$ cat src/rtl/pc_sequencer.sv
// Multi-cycle fetch/decode/execute/update sequencer that owns the program counter.
// Optional fetch-wait timeout is enabled with `define PC_SEQ_FETCH_TIMEOUT_EN.
module pc_sequencer #(
    parameter int          PC_W    = 9,
    parameter logic [5:0]  HALT_OP = 6'd63,
    parameter int          TIMEOUT = 16
) (
    input  logic            clk,
    input  logic            rst,
    input  logic            start,
    input  logic [31:0]     inst_data,
    input  logic            inst_valid,
    input  logic [31:0]     reg_1,
    input  logic [31:0]     reg_2,
    output logic [PC_W-1:0] pc,
    output logic [31:0]     inst_reg,
    output logic            imem_rd,
    output logic            rf_rd,
    output logic            rf_wr,
    output logic            branch_taken,
    output logic            busy,
    output logic            halted,
    output logic            fetch_err
);

    typedef enum logic [2:0] {
        IDLE,
        FETCH,
        DECODE,
        EXEC,
        UPDATE,
        HALT
    } state_t;

    state_t     state, state_nx;
    logic       taken_q;
    logic       taken;
    logic       timeout_hit;
    logic [5:0] op;

    // Elaboration-time sanity checks on the configuration.
    if (TIMEOUT < 1) begin : g_timeout_check
        $error("pc_sequencer: TIMEOUT must be at least 1");
    end
    if (PC_W < 1 || PC_W > 16) begin : g_pcw_check
        $error("pc_sequencer: PC_W must be in 1..16");
    end

    assign op = inst_reg[31:26];

`ifdef PC_SEQ_FETCH_TIMEOUT_EN
    localparam int CNT_W = $clog2(TIMEOUT + 1);
    localparam logic [CNT_W-1:0] CNT_MAX = CNT_W'(TIMEOUT - 1);

    logic [CNT_W-1:0] wait_cnt;
    logic             err_q;

    assign timeout_hit = (state == FETCH) && !inst_valid && (wait_cnt == CNT_MAX);
    assign fetch_err   = err_q;

    // Counter is zero whenever FETCH is entered, so it only counts consecutive waits.
    always_ff @(posedge clk or posedge rst) begin
        if (rst) begin
            wait_cnt <= '0;
            err_q    <= 1'b0;
        end else begin
            if (state == FETCH && !inst_valid && !timeout_hit)
                wait_cnt <= wait_cnt + 1'b1;
            else
                wait_cnt <= '0;
            if (timeout_hit)
                err_q <= 1'b1;
        end
    end
`else
    assign timeout_hit = 1'b0;
    assign fetch_err   = 1'b0;
`endif

    always_comb begin
        taken = 1'b0;
        unique case (op)
            6'd15:   taken = (reg_1 == reg_2);
            6'd16:   taken = (reg_1 != reg_2);
            6'd17:   taken = (reg_1 >  reg_2);
            6'd18:   taken = (reg_1 >= reg_2);
            6'd19:   taken = (reg_1 <  reg_2);
            6'd20:   taken = (reg_1 <= reg_2);
            default: taken = 1'b0;
        endcase
    end

    always_comb begin
        state_nx = state;
        unique case (state)
            IDLE:    if (start) state_nx = FETCH;
            FETCH: begin
                if (inst_valid)
                    state_nx = DECODE;
                else if (timeout_hit)
                    state_nx = HALT;
            end
            DECODE:  state_nx = (op == HALT_OP) ? HALT : EXEC;
            EXEC:    state_nx = UPDATE;
            UPDATE:  state_nx = FETCH;
            HALT:    state_nx = HALT;
            default: state_nx = IDLE;
        endcase
    end

    always_ff @(posedge clk or posedge rst) begin
        if (rst) begin
            state    <= IDLE;
            pc       <= '0;
            inst_reg <= '0;
            taken_q  <= 1'b0;
        end else begin
            state <= state_nx;
            if (state == FETCH && inst_valid)
                inst_reg <= inst_data;
            if (state == EXEC)
                taken_q <= taken;
            if (state == IDLE)
                pc <= '0;
            else if (state == UPDATE)
                pc <= taken_q ? inst_reg[PC_W-1:0] : pc + 1'b1;
        end
    end

    assign imem_rd      = (state == FETCH);
    assign rf_rd        = (state == DECODE);
    assign rf_wr        = (state == EXEC) && (op >= 6'd1) && (op <= 6'd14);
    assign branch_taken = (state == UPDATE) && taken_q;
    assign busy         = (state != IDLE) && (state != HALT);
    assign halted       = (state == HALT);

endmodule

$ cat config.mk
export PLATFORM = ihp-sg13g2
export DESIGN_NAME = pc_sequencer
export DESIGN_NICKNAME = d
export VERILOG_FILES = /design/src/rtl/pc_sequencer.sv
export SDC_FILE = /design/constraint.sdc
export NUM_CORES = 1
export LEC_CHECK = 0
export BUFFER_PORTS_ARGS = -buffer_cell sg13g2_buf_2
export CORE_MARGIN = 20
export CORE_UTILIZATION = 35
export DETAILED_ROUTE_END_ITERATION = 16
export GPL_TIMING_DRIVEN = 0
export HOLD_SLACK_MARGIN = 0.12
export PLACE_DENSITY = 0.61
export SLEW_MARGIN = 10
export SYNTH_ARGS = -nofsm -noshare
export SYNTH_HDL_FRONTEND = slang
export SYNTH_SLANG_ARGS = --single-unit
$ cat constraint.sdc
create_clock -name clk -period 2 [get_ports clk]
set_input_delay 0.6 -clock clk [delete_from_list [all_inputs] [get_ports clk]]
set_output_delay 0.6 -clock clk [all_outputs]
set_load 0.1 [all_outputs]
$ cat ihp-sg13g2_excerpts/config.mk
# Excerpt of ihp-sg13g2/config.mk
# The design's config.mk overrides what is set with ?=.
export DONT_USE_CELLS += \
sg13g2_lgcp_1 \
sg13g2_sighold \
sg13g2_slgcp_1 \
sg13g2_dfrbp_2
export IO_PLACER_V ?= Metal2
export IO_PLACER_H ?= Metal3
export CORE_MARGIN ?= 17.5
export PLACE_DENSITY ?= 0.65
export MIN_ROUTING_LAYER    ?= Metal2
export MAX_ROUTING_LAYER    ?= Metal5
$ cat ihp-sg13g2_excerpts/tech.lef
# Excerpt of ihp-sg13g2/lef/sg13g2_tech.lef
LAYER Metal2
  TYPE ROUTING ;
  DIRECTION VERTICAL ;
  PITCH 0.48 ;
  WIDTH 0.20 ;
END Metal2
LAYER Metal3
  TYPE ROUTING ;
  DIRECTION HORIZONTAL ;
  PITCH 0.42 ;
  WIDTH 0.20 ;
END Metal3
LAYER Metal4
  TYPE ROUTING ;
  DIRECTION VERTICAL ;
  PITCH 0.48 ;
  WIDTH 0.20 ;
END Metal4
LAYER Metal5
  TYPE ROUTING ;
  DIRECTION HORIZONTAL ;
  PITCH 0.42 ;
  WIDTH 0.20 ;
END Metal5
# Excerpt of ihp-sg13g2/lef/sg13g2_stdcell.lef
SITE CoreSite
  CLASS CORE ;
  SIZE 0.48 BY 3.78 ;
END CoreSite
$ cat ihp-sg13g2_excerpts/setRC.tcl
# Excerpt of ihp-sg13g2/setRC.tcl
# kohm/um and pF/um, for estimates until the routed wires are extracted.
set_layer_rc -layer Metal2 -resistance 2.53519E-03 -capacitance 1.69121E-04
set_layer_rc -layer Metal3 -resistance 1.54329E-03 -capacitance 1.82832E-04
set_layer_rc -layer Metal4 -resistance 6.31424E-04 -capacitance 1.66454E-04
set_layer_rc -layer Metal5 -resistance 6.84051E-04 -capacitance 8.57431E-05
set_wire_rc -signal -resistance 2.07259E-03 -capacitance 1.73072E-04
set_wire_rc -clock -resistance 2.48603E-03 -capacitance 1.44812E-04
$ cat ihp-sg13g2_excerpts/cells.lib
/* Excerpt of the cell library that the flow read, with its values unchanged. Cells: for some kinds
   of gate, the type with the most total area after synthesis. Some cells of the worst setup path
   after layout are included. Delay tables are given for some arcs of that path, cut to the rows and
   columns near its slews and loads. Everything else is left out. */
/* ihp-sg13g2/lib/sg13g2_stdcell_typ_1p20V_25C.lib */
library (sg13g2_stdcell_typ_1p20V_25C) {
  delay_model : table_lookup;
  capacitive_load_unit (1,pf);
  leakage_power_unit : "1pW";
  time_unit : "1ns";
  voltage_unit : "1V";
  input_threshold_pct_fall : 50;
  input_threshold_pct_rise : 50;
  nom_temperature : 25;
  nom_voltage : 1.2;
  output_threshold_pct_fall : 50;
  output_threshold_pct_rise : 50;
  slew_lower_threshold_pct_fall : 20;
  slew_lower_threshold_pct_rise : 20;
  slew_upper_threshold_pct_fall : 80;
  slew_upper_threshold_pct_rise : 80;
  operating_conditions (sg13g2_stdcell_typ_1p20V_25C) {
    process : 1;
    temperature : 25;
    voltage : 1.2;
  }
  lu_table_template (TIMING_DELAY_7x7ds1) {
    variable_1 : input_net_transition;
    variable_2 : total_output_net_capacitance;
  }
  cell (sg13g2_and3_1) {
    area : 12.7008;
    pin (X) {
      direction : "output";
      function : "(A*B*C)";
      timing () {
        related_pin : "C";
        timing_sense : positive_unate;
        timing_type : combinational;
        cell_rise (TIMING_DELAY_7x7ds1) {
          index_1 ("0.0186, 0.0966");
          index_2 ("0.001, 0.0234");
          values ( \
            "0.102966, 0.178324", \
            "0.132, 0.208011" \
          );
        }
      }
    }
    pin (A) {
      direction : "input";
      capacitance : 0.00253572;
    }
    pin (B) {
      direction : "input";
      capacitance : 0.00251441;
    }
    pin (C) {
      direction : "input";
      capacitance : 0.00252248;
    }
  }
  cell (sg13g2_buf_1) {
    area : 7.2576;
    pin (X) {
      direction : "output";
      function : "A";
      timing () {
        related_pin : "A";
        timing_sense : positive_unate;
        timing_type : combinational;
        cell_fall (TIMING_DELAY_7x7ds1) {
          index_1 ("0.0186, 0.0966");
          index_2 ("0.001, 0.0234, 0.039, 0.0648");
          values ( \
            "0.0526983, 0.107891, 0.142774, 0.200168", \
            "0.0854813, 0.142136, 0.177085, 0.234525" \
          );
        }
      }
    }
    pin (A) {
      direction : "input";
      capacitance : 0.00226339;
    }
  }
  cell (sg13g2_buf_2) {
    area : 9.072;
    pin (X) {
      direction : "output";
      function : "A";
      timing () {
        related_pin : "A";
        timing_sense : positive_unate;
        timing_type : combinational;
        cell_rise (TIMING_DELAY_7x7ds1) {
          index_1 ("0.0186, 0.0966, 0.174");
          index_2 ("0.001, 0.0468, 0.078");
          values ( \
            "0.0560683, 0.126202, 0.169967", \
            "0.0935084, 0.164723, 0.20844", \
            "0.117733, 0.190429, 0.234213" \
          );
        }
      }
    }
    pin (A) {
      direction : "input";
      capacitance : 0.00261926;
    }
  }
  cell (sg13g2_buf_4) {
    area : 14.5152;
    pin (X) {
      direction : "output";
      function : "A";
      timing () {
        related_pin : "A";
        timing_sense : positive_unate;
        timing_type : combinational;
        cell_rise (TIMING_DELAY_7x7ds1) {
          index_1 ("0.0186, 0.0966, 0.174");
          index_2 ("0.0936, 0.156");
          values ( \
            "0.146472, 0.190494", \
            "0.189354, 0.233147", \
            "0.221334, 0.264958" \
          );
        }
      }
    }
    pin (A) {
      direction : "input";
      capacitance : 0.00370215;
    }
  }
  cell (sg13g2_dfrbpq_1) {
    area : 48.9888;
    cell_leakage_power : 510.516;
    pin (Q) {
      direction : "output";
      function : "IQ";
      timing () {
        related_pin : "CLK";
        timing_sense : non_unate;
        timing_type : rising_edge;
        cell_fall (TIMING_DELAY_7x7ds1) {
          index_1 ("0.0186, 0.0966");
          index_2 ("0.001, 0.0234");
          values ( \
            "0.154285, 0.209118", \
            "0.191894, 0.246853" \
          );
        }
      }
    }
    pin (CLK) {
      direction : "input";
      capacitance : 0.00276968;
    }
    pin (D) {
      direction : "input";
      capacitance : 0.00141962;
    }
    pin (RESET_B) {
      direction : "input";
      capacitance : 0.00508666;
    }
    ff (IQ,IQN) {
      clear : "RESET_B'";
      clocked_on : "CLK";
      next_state : "D";
    }
  }
  cell (sg13g2_mux2_1) {
    area : 18.144;
    cell_leakage_power : 246.339;
    pin (X) {
      direction : "output";
      function : "(!S*A0)+(S*A1)";
    }
    pin (A0) {
      direction : "input";
      capacitance : 0.00278055;
    }
    pin (A1) {
      direction : "input";
      capacitance : 0.00288461;
    }
    pin (S) {
      direction : "input";
      capacitance : 0.00505031;
    }
  }
  cell (sg13g2_nor2_1) {
    area : 7.2576;
    pin (Y) {
      direction : "output";
      function : "!(A+B)";
      timing () {
        related_pin : "B";
        timing_sense : negative_unate;
        timing_type : combinational;
        cell_rise (TIMING_DELAY_7x7ds1) {
          index_1 ("0.0966, 0.174");
          index_2 ("0.001, 0.0234, 0.039");
          values ( \
            "0.0583183, 0.203188, 0.293381", \
            "0.0706742, 0.236449, 0.327929" \
          );
        }
      }
    }
    pin (A) {
      direction : "input";
      capacitance : 0.00304068;
    }
    pin (B) {
      direction : "input";
      capacitance : 0.00291906;
    }
  }
  cell (sg13g2_xor2_1) {
    area : 14.5152;
    cell_leakage_power : 184.817;
    pin (X) {
      direction : "output";
      function : "(A^B)";
    }
    pin (A) {
      direction : "input";
      capacitance : 0.00574527;
    }
    pin (B) {
      direction : "input";
      capacitance : 0.00513561;
    }
  }
}
Word-level counts from Yosys, hierarchy flattened

Index checks and enable logic that the tools add are counted.

Bits in registers: 45
Input port bits: 100
Logic and storage cells: 45
Output and inout bits: 48

Magnitude comparators: 6
Reductions and logical operators: 9
Add/subtract/negate cells: 1
Equality and inequality tests: 17
Muxes and demuxes: 8

Operators by type and width:

| operator                                                                          | count |
|---|---|
| 32-bit == test                                                                    | 1 |
| 32-bit >= comparator                                                              | 1 |
| 32-bit greater-than comparator                                                    | 1 |
| 32-bit less-or-equal comparator                                                   | 1 |
| 32-bit less-than comparator                                                       | 1 |
| 32-bit != test                                                                    | 1 |
| 6-bit by 5-bit == test with 1-bit output (second input constant)                  | 5 |
| 9-bit 2-to-1 mux                                                                  | 3 |
| 3-bit case mux with 6 select lines                                                | 1 |
| 9-bit by 1-bit adder with 9-bit output (second input constant)                    | 1 |
| 3-bit 2-to-1 mux                                                                  | 3 |
| 3-bit by 2-bit == test with 1-bit output (second input constant)                  | 2 |
| 3-bit == test (second input constant)                                             | 2 |
| 6-bit by 4-bit == test with 1-bit output (second input constant)                  | 1 |
| 6-bit == test (second input constant)                                             | 1 |
| 6-bit by 1-bit >= comparator with 1-bit output (second input constant)            | 1 |
| 6-bit by 4-bit less-or-equal comparator with 1-bit output (second input constant) | 1 |
| 1-bit case mux with 6 select lines                                                | 1 |
| 1-bit logical AND                                                                 | 5 |
| 2-bit != test (second input constant)                                             | 2 |
| 3-bit by 1-bit == test with 1-bit output (second input constant)                  | 1 |
| 3-bit zero test                                                                   | 1 |
| 3-bit != test (second input constant)                                             | 1 |
| 3-bit nonzero test                                                                | 1 |
| other kinds (2)                                                                   | 2 |

Depth between registers and ports, before layout

Word-level depth: 4
Mapped depth: 9
Gate-level depth less buffers: 9

Least setup slack after synthesis

No wires, ideal clock.

Path type: register -> output
Start: register inst_reg[27]
End: output rf_wr
Data required time: 1400 ps
Slack: -536 ps
Arrival time: 1936 ps
Stages on the path, launching flop included: 3
Path buffers: 0
Cell sequence: dfrbpq_1 -> nor4_1 -> nor4_1

Cells in the longest elaborated chain, start to end: 3
Elaborated cells on any way between the ends: 4
Classes of those cells: order compare (2); reduce/logical (2)

RTL lines:

| what                                           | RTL line | source |
|---|---|---|
| start: declaration                             | 16       | `output logic [31:0] inst_reg,` |
| start signal: assignment                       | 120      | `inst_reg <= inst_data;` |
| 6-bit by 1-bit >= comparator with 1-bit output | 132      | `assign rf_wr = (state == EXEC) && (op >= 6'd1) && (op <= 6'd14);` |
| 1-bit logical AND                              | 132      |  |
| 1-bit logical AND (*)                          | 132      |  |
| end: declaration                               | 19       | `output logic rf_wr,` |

Mark *: on every way between the ends. The rest lies on a longest branch, timed or not.

Worst setup path after layout

Start: register state[1]
End: output branch_taken

Cells in the longest elaborated chain, start to end: 2

RTL lines:

| what                     | RTL line | source |
|---|---|---|
| start: declaration       | 35       | `state_t state, state_nx;` |
| start signal: assignment | 118      | `state <= state_nx;` |
| 3-bit == test            | 133      | `assign branch_taken = (state == UPDATE) && taken_q;` |
| 1-bit logical AND        | 133      |  |
| end: declaration         | 20       | `output logic branch_taken,` |

No other way between the ends.

Use of the excerpt's cells after synthesis

Cells by type:

| cell                          | count | area (um2) |
|---|---|---|
| dfrbpq_1                      | 45    | 2204.5 |
| mux2_1                        | 30    | 544.3 |
| xor2_1                        | 22    | 319.3 |
| nor2_1                        | 15    | 108.9 |
| and3_1                        | 6     | 76.2 |
| buf_1                         | 9     | 65.3 |
| buf_2                         | 1     | 9.1 |
| types not in the excerpt (24) | 210   | 2006.3 |
| total                         | 338   | 5333.9 |

Cell delays on the worst setup path of the routed design

Extracted parasitics: loads include the wires, and delays are computed at the effective capacitance, not at the whole load.

Path type: register -> output
Clock arrival at the launching flip-flop: 0.2304 ns

Arcs:

| cell     | arc      | edge in and out | wire delay to the input (ns) | input transition (ns) | output load (pF) | arc delay (ns) |
|---|---|---|---|---|---|---|
| dfrbpq_1 | CLK -> Q | rise -> fall    | 0.0000                       | 0.0480                | 0.0145           | 0.2014 |
| buf_1    | A -> X   | fall -> fall    | 0.0001                       | 0.0525                | 0.0122           | 0.0948 |
| buf_1    | A -> X   | fall -> fall    | 0.0001                       | 0.0469                | 0.0339           | 0.1437 |
| nor2_1   | B -> Y   | fall -> rise    | 0.0001                       | 0.1103                | 0.0110           | 0.1268 |
| buf_2    | A -> X   | rise -> rise    | 0.0001                       | 0.1170                | 0.0408           | 0.1618 |
| and3_1   | C -> X   | rise -> rise    | 0.0001                       | 0.0931                | 0.0076           | 0.1532 |
| buf_4    | A -> X   | rise -> rise    | 0.0001                       | 0.0501                | 0.1035           | 0.1698 |

Arrival time: 1.2841 ns
Data required time: 1.4000 ns
Slack: 0.1159 ns

==> summary.md <==
| Metric | Value |
|---|---|
| GRT Total Usage | under 10% |
| Crit end category | output pin |
| Power per Cell Area | between 600 and 700 nW/um2 |
| Vias in the first global route | roughly 3.1k |
| Combinational Power Share | between 50% and 60% |
| Initial DRC Count | between 100 and 150 |
| Slew at the pin with the worst max-slew slack | around 0.25 ns |
| Crit Path Max Fanout | 8 |
| Clock Latency Late Sink | roughly 0.23 ns |
| Multi-input logic area | 2950 um2 |
| Fill count | 902 |
| # Taps | 0 |
| Final #Nets | about 610 |
| Pre-CTS setup slack | -0.0424 ns |
| CTS Buf Count | 9 |
| Maximum clock path buffer count | 2 |
| Crit path buffers/inverters | 4 |
| ANT cells | 0 |
| Drt wl/cell | between 20 and 30 um |
| Core Area | roughly 14,000 um2 |
| Most common cell after layout, fill and taps aside | buf_2 |
| Fmax | around 0.53 GHz |
| Fin crit share | between 90% and 100% |
| Sequential-to-total area share from yosys stat | between 40% and 50% |
| Final Wtd Congestion | 0.565 |
| First-pass GRT wire length | about 21,000 um |
| Via count | roughly 2.9k |
| Switching power | 2170 uW |
| WP data arrival | approximately 1.3 ns |
| Crit path top cell by count | buf_1 |
| Starting Density | between 30% and 40% |
| Clock power frac | ~7.7% |
| Clock root buffer | buf_4 |
| Synth Instances | 338 |
| Crit path max-delay cell type | dfrbpq_1 |
| # DRC | 0 |
| Syn. warnings | 1 |
| Placed Cells | roughly 500 |
| Vias per inst | ~5.6 |
| Max FFs per register | 32 |
| Critical path, cell by cell | buf_1 > buf_1 > nor2_1 > buf_2 > and3_1 > buf_4 |
| HP Class | reg -> reg |
| Detailed Routing Iterations Pass 1 | 4 |
| Hold buffers post-CTS | 0 |
| Startpoint class of the critical path | register |
| Post-CTS Setup Repair Bufs | 0 |
| Max stage delay on crit path | approximately 0.20 ns |
| Ratio of cells with drive above 1 in the final layout | between 30% and 40% |
| H-tree depth | 3 |
| Storage cell area | approximately 2200 um2 |
| Largest net degree at the start of global routing | 9 |
| Final Slew Violations | 0 |
| RSZ-0062 raised after global routing | no |
| CP required | around 1.4 ns |
| DP HPWL | about 12,000 um |
| Fin cells | 514 |
| Status | finished clean |
| CTS Sinks | 45 |
| Final hold violation count | 0 |
| Initial antenna violation count | 0 |
| Highest-count cells in the layout ignoring fill and taps | 147 x buf_2, 45 x dfrbpq_1, 30 x mux2_1, 30 x o21ai_1, 26 x buf_1 |
| Die area | roughly 27,000 um2 |
| DRT Wirelength | around 14,000 um |
| CP top delay family | buffers and inverters |
| Syn Nets | ~440 |
| Slew margin rel. | around nine tenths |
| Seq cells post-synth | 45 |
| # setup viols final | 0 |
| Final Critical Period | approximately 1.9 ns |
| Pins over their fanout limit | 0 |
| Max-Cap Viols | 0 |
| I/O Pins | between 100 and 150 |
| Sw Ratio | 45.9% |
| CTS resizes | 1 |
| Row count | 31 |
| Cell Int Power | approximately 2600 uW |
| Die Y | 163 um |
| Final WS setup | between 0.1 and 0.15 ns |
| Max VDD drop | 0.00598 V |
| Area grow syn2layout | 30.5% |
| CTS tree | done |
| Unique masters post-synth | 31 |
| Die X | 163 um |
| Port bufs | roughly 150 |
| Static Leakage | about 0.49 uW |
| Routed Antenna Nets | 0 |
| Setup CP Type | reg -> out |
| Total grt overflow | 0 |
| Post-Syn Area per Cell | about 16 um2 |
| Sequential power share | 39.9% |
| Post-Synthesis Cell Area | between 5000 and 6000 um2 |
| Clk_skew | around 0.0065 ns |
| Clk pin slew, worst setup/hold paths | ~0.05 ns |
[Yosys cell counts]
cell type  count  share of area [%]
dfrbpq_1      45                 41
mux2_1        30                 10
o21ai_1       30                5.1
nand2b_1      23                3.9
xor2_1        22                6.0
inv_1         21                2.1
nand2_1       21                2.9
nor2_1        15                2.0
a21oi_1       14                2.4
nor2b_1       13                2.2
nor3_1        12                2.0
a22oi_1       11                2.2
buf_1          9                1.2
xnor2_1        9                2.4
nand3_1        8                1.4
nor4_1         8                1.6
and2_1         7                1.2
and3_1         6                1.4
or2_1          6                1.0
a21o_1         5                1.2
nand3b_1       5                1.2
nand4_1        4               0.82
a221oi_1       3               0.82
nor4_2         3                1.2
and4_1         2               0.54
a21oi_2        1               0.27
buf_2          1               0.17
nor3_2         1               0.31
or4_1          1               0.27
or4_2          1               0.31
tielo          1               0.14
[power by group through the flow]
stage                     Sequential [uW]  Clock (uW)  Combinational [uW]
after detailed placement             1900           0                2490
after global placement               1900           0                2420
after floorplan                      3010           0                 780
final                                1890         364                2480
after CTS                            1890         380                2490
after global routing                 1920         415                2590
[metal layers]
layer / part of all wire (%) / vias up / routed length, um / GRT usage [%]
Metal5: 0 / - / 0 / 0
Metal4: 1.2 / 0 / 165 / 0
Metal3: 41 / 34 / 5780 / 10.5
Metal2: 58 / 1294 / 8190 / 19.1
Metal1: - / 1574 / - / -
[worst reg2reg max path, stage by stage, from the launching register on]
cell,delay (ns)
dfrbpq_1,0.18
buf_1,0.07
buf_1,0.16
inv_1,0.11
nor3_2,0.12
and2_1,0.11
buf_1,0.20
buf_1,0.19
buf_1,0.25
mux2_1,0.21
[area by class of cell]
type / count / share of cell area (%)
Multi-Input combinational cell: 261 / 42.4
Sequential cell: 45 / 31.7
Timing Repair Buffer: 164 / 21.0
Clock buffer: 9 / 1.88
Inverter: 21 / 1.64
Buffer: 10 / 1.07
Clock inverter: 3 / 0.235
Tie cell: 1 / 0.104
[stage by stage]
step / hold WS, ns / TNS, ns / total power [uW] / utilization [%] / area (um2)
6_report: 0.310 / 0 / 4730 / 48.3 / 6960
5_1_grt: 0.332 / 0 / 4920 / 48.3 / 6960
2_1_floorplan: 0.397 / 0 / 3790 / - / 5350
3_5_place_dp: 0.301 / -0.0424 / 4390 / 47.3 / 6810
3_3_place_gp: 0.299 / -0.0543 / 4320 / 46.4 / 6680
4_1_cts: 0.314 / 0 / 4760 / 48.3 / 6960
[kinds of logic after synthesis]
| family | Yosys count | share of synthesized area, % |
|---|---|---|
| buffers and inverters | 31 | 3.54 |
| DFF | 45 | 41.3 |
| muxes | 30 | 10.2 |
| AOI/OAI and AO/OA | 64 | 12.0 |
| xor gates and xnor gates | 31 | 8.44 |
| and+or+nand+nor | 136 | 24.4 |
| other | 1 | 0.136 |
[path summary, 6_finish.rpt]
path	endpoint	cells past startpoint	slack, ns	startpoint
min	pc[5]$_DFFE_PP0P_	2	0.31	pc[5]$_DFFE_PP0P_
min reg2reg	pc[5]$_DFFE_PP0P_	2	0.31	pc[5]$_DFFE_PP0P_
min in group asynchronous	state[2]$_DFFE_PP0P_	3	0.73	rst
max	branch_taken	6	0.12	state[1]$_DFFE_PP0P_
max reg2reg	inst_reg[11]$_DFFE_PP0P_	9	0.29	state[0]$_DFFE_PP0P_
max in group asynchronous	inst_reg[22]$_DFFE_PP0P_	5	0.62	rst
(Power assumes the default switching activity.)
